$ cat config.mk
export PLATFORM = asap7
export DESIGN_NAME = dmem_arbiter
export DESIGN_NICKNAME = d
export VERILOG_FILES = /design/src/rtl/dmem_arbiter.sv
export SDC_FILE = /design/constraint.sdc
export NUM_CORES = 1
export LEC_CHECK = 0
export ABC_AREA = 1
export BUFFER_PORTS_ARGS = -buffer_cell BUFx2_ASAP7_75t_R
export CAP_MARGIN = 10
export CORE_AREA = 1.5 1.5 10 14.3
export CORNER = WC
export DETAILED_ROUTE_END_ITERATION = 16
export DIE_AREA = 0 0 11.5 15.8
export GPL_ROUTABILITY_DRIVEN = 0
export PLACE_DENSITY = 0.81
export SLEW_MARGIN = 20
export SYNTH_ARGS = -nofsm -noshare
export SYNTH_HDL_FRONTEND = slang
export SYNTH_SLANG_ARGS = --single-unit
$ cat constraint.sdc
# times in ps, capacitances in fF
create_clock -name clk -period 720 [get_ports clk]
set_input_delay 36 -clock clk [delete_from_list [all_inputs] [get_ports clk]]
set_output_delay 36 -clock clk [all_outputs]
set_load 1 [all_outputs]
$ cat src/rtl/dmem_arbiter.sv
// dmem_arbiter: shares the single-port 256-word DataMemory between port A
// (core load/store) and port B (debug/loader); at most one access per cycle.
// Latency: grant is combinational; read data, and error pulse, one cycle after acceptance.
// Backpressure: a requester holds req/we/addr/wdata until x_req && x_gnt at an edge.
//
// Ports:
//   clk, rst                 - clock, synchronous active-high reset
//   {a,b}_req/we/addr/wdata  - request side; {a,b}_gnt combinational accept
//   {a,b}_rvalid/rdata/err   - per-port read response and out-of-range error pulse
//   mem_*                    - DataMemory drive (address, write_data, enables, read_data)
// Build option: define DMEM_ARB_RR_EN for round-robin tie-breaking; otherwise A wins ties.
module dmem_arbiter #(
  parameter int DEPTH  = 256,
  parameter int DATA_W = 32
) (
  input  logic              clk,
  input  logic              rst,
  input  logic              a_req,
  input  logic              a_we,
  input  logic [31:0]       a_addr,
  input  logic [DATA_W-1:0] a_wdata,
  output logic              a_gnt,
  output logic              a_rvalid,
  output logic [DATA_W-1:0] a_rdata,
  output logic              a_err,
  input  logic              b_req,
  input  logic              b_we,
  input  logic [31:0]       b_addr,
  input  logic [DATA_W-1:0] b_wdata,
  output logic              b_gnt,
  output logic              b_rvalid,
  output logic [DATA_W-1:0] b_rdata,
  output logic              b_err,
  output logic [31:0]       mem_address,
  output logic [DATA_W-1:0] mem_write_data,
  output logic              mem_write_enable,
  output logic              mem_read_enable,
  input  logic [DATA_W-1:0] mem_read_data
);

  localparam logic        PORT_A  = 1'b0;
  localparam logic        PORT_B  = 1'b1;
  localparam logic [31:0] DEPTH_W = 32'(DEPTH);

  logic              pend_valid_q, pend_valid_d;
  logic              pend_port_q,  pend_port_d;
  logic              err_valid_q,  err_valid_d;
  logic              err_port_q,   err_port_d;
`ifdef DMEM_ARB_RR_EN
  logic              rr_last_q,    rr_last_d;
`endif

  logic              granted;
  logic              sel_b;
  logic              sel_we;
  logic              sel_in_range;
  logic [31:0]       sel_addr;
  logic [DATA_W-1:0] sel_wdata;

  always_comb begin
    a_gnt = 1'b0;
    b_gnt = 1'b0;
    if (!rst) begin
      if (a_req && b_req) begin
`ifdef DMEM_ARB_RR_EN
        // On a tie the port that did not win last time goes first.
        if (rr_last_q == PORT_A) b_gnt = 1'b1;
        else                     a_gnt = 1'b1;
`else
        a_gnt = 1'b1;
`endif
      end else if (a_req) begin
        a_gnt = 1'b1;
      end else if (b_req) begin
        b_gnt = 1'b1;
      end
    end

    granted      = a_gnt | b_gnt;
    sel_b        = b_gnt;
    sel_we       = sel_b ? b_we    : a_we;
    sel_addr     = sel_b ? b_addr  : a_addr;
    sel_wdata    = sel_b ? b_wdata : a_wdata;
    sel_in_range = sel_addr < DEPTH_W;

    // Address/data follow the winner; an out-of-range access keeps both enables low.
    mem_address      = granted ? sel_addr  : '0;
    mem_write_data   = granted ? sel_wdata : '0;
    mem_write_enable = granted && sel_in_range && sel_we;
    mem_read_enable  = granted && sel_in_range && !sel_we;

    pend_valid_d = mem_read_enable;
    pend_port_d  = sel_b;
    err_valid_d  = granted && !sel_in_range;
    err_port_d   = sel_b;
`ifdef DMEM_ARB_RR_EN
    rr_last_d    = granted ? sel_b : rr_last_q;
`endif
  end

  always_ff @(posedge clk) begin
    if (rst) begin
      pend_valid_q <= 1'b0;
      pend_port_q  <= PORT_A;
      err_valid_q  <= 1'b0;
      err_port_q   <= PORT_A;
`ifdef DMEM_ARB_RR_EN
      rr_last_q    <= PORT_B;
`endif
    end else begin
      pend_valid_q <= pend_valid_d;
      pend_port_q  <= pend_port_d;
      err_valid_q  <= err_valid_d;
      err_port_q   <= err_port_d;
`ifdef DMEM_ARB_RR_EN
      rr_last_q    <= rr_last_d;
`endif
    end
  end

  // Responses are suppressed while rst is high so a read caught by a reset
  // in the following cycle never reports data.
  always_comb begin
    a_rvalid = pend_valid_q && (pend_port_q == PORT_A) && !rst;
    b_rvalid = pend_valid_q && (pend_port_q == PORT_B) && !rst;
    a_rdata  = a_rvalid ? mem_read_data : '0;
    b_rdata  = b_rvalid ? mem_read_data : '0;
    a_err    = err_valid_q && (err_port_q == PORT_A) && !rst;
    b_err    = err_valid_q && (err_port_q == PORT_B) && !rst;
  end

endmodule

# Word-level counts from Yosys, hierarchy flattened
# Cells that the tools add are included.
# totals
ff_bits	3
in_bits	166
out_inout_bits	136
wordCells	36
# op_classes
n_lt_le_gt_ge	1
mux	14
bitwise_logic	2
reduce_logical	16
# op_table
operator	n
$mux W32	6
$lt A32 B9 Y1 const B	1
$logic_and A1 B1 Y1	13
$mux W1	8
$logic_not A1 Y1	3
$not A1 Y1	1
$or A1 B1 Y1	1

# Depth between registers and ports, before layout
# Gate-level depths: netlist (run 1).
# depth
word_depth	8
ltp_mapped	11
ltp_nobuf	9

# Least setup slack after synthesis (run 1)
# OpenSTA, ideal clock, no wires.
# synth_path
kind	input to register
start	in a_req
end	reg err_valid_q
setup_time_ps	27.8
t_arrival_ps	324.7
t_required_ps	692.2
setup_slack_ps	367.6
path_stages	11
path_buffers	3
cell_sequence	BUFx6f -> INVx8 -> NAND2x2 -> BUFx12f -> BUFx12f -> OAI21x1 -> NOR2x1 -> NAND2x2 -> NOR2x2 -> NAND3x2 -> AND2x4
# synth_between
elab_chain_cells	7
elab_cells_between_ends	12
classes_between	order compare: 1; mux: 7; bitwise: 1; reduce/logical: 3
# synth_rtl
element	line_no	rtl
start, declared	18	input logic a_req,
$mux W1 / $logic_and A1 B1 Y1 (equally long branches)	72, 64	
$mux W1	64	if (a_req && b_req) begin
$mux W1	63	if (!rst) begin
$mux W32	82	sel_addr = sel_b ? b_addr : a_addr;
$lt A32 B9 Y1	84	sel_in_range = sel_addr < DEPTH_W;
$logic_not A1 Y1	94	err_valid_d = granted && !sel_in_range;
$logic_and A1 B1 Y1 (*)	94	
end signal, assigned	113	err_valid_q <= err_valid_d;
end, declared	47	logic err_valid_q, err_valid_d;
# Mark *: on every way between the ends. The rest lies on a longest branch, timed or not.
# A chain may end at the register's enable or synchronous reset.

# Worst setup path in the final report (run 1)
# layout_path
start	in a_req
end	out mem_address[11]
# layout_between
elab_chain_cells	5
elab_cells_between_ends	10
classes_between	mux: 8; bitwise: 1; reduce/logical: 1
# layout_rtl
element	line_no	rtl
$mux W1 / $logic_and A1 B1 Y1 (equally long branches)	72, 64	
$mux W1	64	
$mux W1	63	
$mux W32 / $or A1 B1 Y1 (equally long branches)	82, 79	
$mux W32 (*)	87	mem_address = granted ? sel_addr : '0;
end, declared	34	output logic [31:0] mem_address,
# Marks and branches as above.

==> results.json, run 1 <==
{
  "ys.flop_type": "DFFHQNx1",
  "cap_violations": 0,
  "synth_cell_types": 22,
  "tns_ps": 0,
  "rsz0062_at_grt": "false",
  "slowest_stage": "INVx2",
  "initial_utilization_pct": 29.63,
  "slew_headroom_pct": 30.56,
  "cts.clk_slew.worst_paths_ps": 15,
  "std_cell_rows": 46,
  "hp-class": "in2reg",
  "syn_nets": 486,
  "post_drt_wl_per_cell_um": 2.061,
  "vias": 4022,
  "clock-sinks": 3,
  "p_per_area_nw_per_um2": 1106,
  "portBuffers": 301,
  "finalMaxSlewViolations": 0,
  "syn_to_final_growth_pct": 72.76,
  "yosysWarnings": 1,
  "max_stage_delay_ps": 105,
  "ioPinCount": 302,
  "grt_pass1_vias": 4007,
  "ant_nets": 0,
  "stdcell_area_um2": 53.90,
  "synth_seq_area_share_pct": 2.804,
  "holdPathStages": 5,
  "critPathRequiredTime_ps": 684,
  "drive_gt1_share_pct": 82.56,
  "worst_slew_pin_slew_ps": 222.2,
  "synth_top_area_share_pct": 26.50,
  "timing.fmax_mhz": 2013,
  "async_flop_share_pct": 0,
  "postCtsSetupBuffers": 0,
  "cellLeakagePower_uw": 0.8333,
  "hpwl_um": 1284,
  "dpl-instance-area_um2": 53.52,
  "synth_area_leader_cell": "OA21x2",
  "cts-root-buf": "BUFx4",
  "core_region_area_um2": 105.3,
  "crit_family": "buffers and inverters",
  "wl_um": 1430,
  "period_needed_ps": 496.7,
  "track_usage_pct": 9.078,
  "synth_area_leaders": "OA21x2 (26%), AND2x2 (25%), OAI21x1 (18%)",
  "setup_viol": 0,
  "grt_start_max_net_pins": 45,
  "drc": 0,
  "start_kind": "input pin",
  "clock_path_buffers": 2,
  "crit_path_frequent_cell": "BUFx2",
  "drt-m2-wl_um": 429,
  "tritoncts": "built",
  "peakVddDrop_mv": 0.3424,
  "wl_m4_um": 246,
  "worstSetupEndpointType": "primary output",
  "cp_num_buf_inv": 5,
  "numCtsBuffers": 3,
  "die_h_um": 15.80,
  "critPathArrivalTime_ps": 461,
  "nets": 769,
  "crit_chain": "BUFx2 -> INVx8 -> AO21x1 -> INVx2 -> BUFx3 -> AND2x2 -> BUFx2",
  "layout_worst_path_cycle_share_pct": 68.98,
  "insertedDiodeCount": 0,
  "dieWidth_um": 11.50,
  "grt_overflow_total": 0,
  "syn_area_um2": 31.20,
  "grt_pass1_wl_um": 2135,
  "cts_resized": 0,
  "drt_iter0_markers": 77,
  "synthCells": 320,
  "via_per_inst": 5.795,
  "htree_levels": 1,
  "crit_fanout": 44,
  "crit_type": "in2out",
  "first_pass_iters": 4,
  "ctsHoldBuffers": 0,
  "wl_m3_um": 562,
  "syn_area_per_cell_um2": 0.09750,
  "status": "finished clean",
  "ys_seq_elements": 3,
  "hold_violations": 0,
  "path_depth": 7,
  "die_area_um2": 181.7
}
-- registers in the layout, summed over array words and instances, names as in the netlist --
register,flops
err_valid_q,1
pend_valid_q,1
err_port_q,1
-- tightest hold or removal path, delay by kind of cell --
kind,cells,cell delay [ps]
AO/OA/AOI/OAI,1,25
AND/OR/NAND/NOR,2,37
buffers and inverters,2,42
-- metal layers --
layer  global-route usage [%]  vias to the layer above
M3                      15.99                      388
M2                      16.20                     1882
M1                          -                     1597
M5                      6.090                        2
M4                      6.948                      153
M7                          0                        -
M6                          0                        0
-- synthesized netlist by cell type, types with 4 or more instances --
cell and n:
AND2x2 88, OA21x2 81, OAI21x1 47, INVx1 30, BUFx2 20, NOR2x1 13
NAND2x2 6, AND3x1 4, BUFx3 4, NAND2x1 4, NOR2x2 4
-- logic make-up after synthesis --
family                 count (synthesis)  synth area share [%]
AO/OA/AOI/OAI                        129                 44.35
AND/OR/NAND/NOR                      125                 38.69
buffers and inverters                 63                 14.16
flip-flops                             3                 2.804
-- layout by cell type, fill, tap and decap left out, drive strengths merged --
cell type	instances
NOR3	3
NAND3	2
AND2	89
AO21	1
DFFHQN	3
OAI21	47
NOR2	17
BUF	311
NAND2	10
AND3	4
OA21	81
INV	34
-- stage by stage --
stage               power (uW)  hold slack [ps]  instances  utilization (%)  setup slack, ps
floorplan                30.85            81.24        320                -            367.6
global placement         50.52            123.8        690            50.83            236.3
detailed placement       51.07            129.7        690            50.83            230.6
CTS                      59.98            61.61        694            51.19            229.6
global route             62.41            64.63        694            51.19            206.9
finish                   59.62            60.40        694            51.19            223.3
-- report_power, final --
group	leakage [uW]	internal, uW	switching, uW	total [uW]
combinational	0.819	25.9	20.0	46.8
clock	0.00589	6.84	1.93	8.78
sequential	0.00823	4.02	0.0570	4.08
-- final cells by class --
class,instances,area [um^2]
clock buffers,4,0.3791
repair buffers,307,22.39
flip-flops and latches,3,0.8748
well taps,92,2.683
inverters,34,1.662
multi-input cells,254,25.91
fillers,574,51.39
-- final timing paths --
check | from | end | slack (ps)
worst max-delay path | a_req | mem_address[11] | 223
worst min-delay path | b_we | pend_valid_q$_SDFF_PP0_ | 60
(Power assumes the default switching activity.)
==> inputs of run 2 (changes only) <==
PLACE_DENSITY = 0.84   (was 0.81)
clock period = 397 ps   (was 720 ps; I/O delays follow)
==> results.json, run 2 (synthesized netlist as in run 1, its figures left out) <==
{
  "hpwl_um": 1325,
  "rsz0062_at_grt": "false",
  "hp-class": "in2reg",
  "setup_viol": 0,
  "worst_slew_pin_slew_ps": 214.9,
  "tritoncts": "built",
  "ctsHoldBuffers": 0,
  "die_h_um": 15.80,
  "status": "finished clean",
  "clockPowerShare_pct": 14.6,
  "initial_utilization_pct": 29.63,
  "hold_violations": 0,
  "crit_fanout": 33,
  "cellLeakagePower_uw": 0.8757,
  "post_drt_wl_per_cell_um": 2.085,
  "peakVddDrop_mv": 0.5579,
  "dieWidth_um": 11.50,
  "critPathArrivalTime_ps": 360,
  "grt_overflow_total": 0,
  "final_common_cell": "BUFx2",
  "p_switching_uw": 40.93,
  "vias": 4054,
  "insertedDiodeCount": 0,
  "multiInputGateArea_um2": 25.91,
  "layout_worst_path_cycle_share_pct": 95.77,
  "grt_start_max_net_pins": 42,
  "p_per_area_nw_per_um2": 1987,
  "cap_violations": 0,
  "most-common-layout-cells": "BUFx2 (307), AND2x2 (88), OA21x2 (81), OAI21x1 (47), INVx1 (29)",
  "fin_util_pct": 52.87,
  "report.power.total_uw": 110.6,
  "crit_chain": "INVx1 -> AND3x1 -> BUFx4 -> AND2x2 -> BUFx2",
  "p_seq_share_pct": 6.7,
  "drc": 0,
  "period_needed_ps": 380.2,
  "via_per_inst": 5.742,
  "ioPinCount": 302,
  "timing.fmax_mhz": 2630,
  "core_region_area_um2": 105.3,
  "die_area_um2": 181.7,
  "wl_um": 1472,
  "ant_nets": 0,
  "drive_gt1_share_pct": 82.90,
  "portBuffers": 301,
  "ff_latch_area_um2": 0.8748,
  "grt_pass1_vias": 4007,
  "fill_cells": 578,
  "whs_ps": 43.68,
  "track_usage_pct": 9.267,
  "finalMaxSlewViolations": 0,
  "crit_type": "reg2out",
  "crit_family": "buffers and inverters",
  "tns_ps": 0,
  "critPathRequiredTime_ps": 377,
  "std_cell_rows": 46,
  "numCtsBuffers": 3,
  "first_pass_iters": 2,
  "clock-sinks": 3,
  "cp_num_buf_inv": 3,
  "max_stage_delay_ps": 85,
  "start_kind": "flop",
  "combPwrFrac_pct": 78.7,
  "syn_to_final_growth_pct": 78.41,
  "slew_headroom_pct": 32.83,
  "clock_path_buffers": 2,
  "worstSetupEndpointType": "primary output",
  "nets": 781,
  "p_int_uw": 68.79,
  "htree_levels": 1,
  "top_regs": "err_port_q: 1 flops, err_valid_q: 1 flops, pend_valid_q: 1 flops",
  "slowest_stage": "DFFHQNx1",
  "cts-root-buf": "BUFx4",
  "grt_pass1_wl_um": 2180,
  "drt_iter0_markers": 58,
  "cts.clk_slew.worst_paths_ps": 15,
  "p_sw_share_pct": 37.01
}
==> run 2: cell count changes in the layout (fill, tap and decap cells not counted) <==
cell     previous run  this run
BUFx3               1         3
BUFx12f             0         2
BUFx6f              0         5
BUFx5               0         2
BUFx4               3         4
==> run 2: final cells by class <==
type	count	area share (%)
Multi-Input combinational cell	254	46.54
Timing Repair Buffer	319	43.40
Sequential cell	3	1.572
Clock buffer	4	0.6810
Tap cell	92	4.819
Inverter	34	2.986
==> run 2: path summary, 6_finish.rpt <==
| check | to | cells past startpoint | slack [ps] | startpoint |
|---|---|---|---|---|
| hold / removal | pend_valid_q$_SDFF_PP0_ | 5 | 44 | b_we |
| setup / recovery | b_rdata[27] | 5 | 17 | err_port_q$_SDFF_PP0_ |
==> run 2: repair_timing <==
action | in CTS | in global routing
setup buffers | 0 | 2
gates cloned | 0 | 2
setup endpoints to repair | 1 | 18
gates resized for setup | 1 | 8
endpoints found under the hold margin | 0 | 0
pin swaps | 0 | 4
==> run 2: routing by layer <==
layer	vias to the layer above	wire, um	global-route usage, %
M1	1621	-	-
M2	1935	469	17.23
M3	363	602	16.79
M4	135	245	6.667
M5	0	154	5.213
M6	0	0	0
M7	-	0	0
==> run 2: power groups by stage <==
stage | clock network (uW) | logic [uW] | registers [uW]
2_1_floorplan | 0 | 48.0 | 7.56
3_3_place_gp | 0 | 84.7 | 7.57
3_5_place_dp | 0 | 86.0 | 7.58
4_1_cts | 16.4 | 86.2 | 7.40
5_1_grt | 17.4 | 91.4 | 7.41
6_report | 16.1 | 87.1 | 7.40
==> run 2: stage by stage <==
step,cell area (um^2),cells,worst slack (ps)
final,55.67,706,16.81
after global routing,55.67,706,1.493
after CTS,55.00,702,4.189
after detailed placement,54.59,698,-3.893
after global placement,54.59,698,4.636
after floorplan,31.20,320,60.74
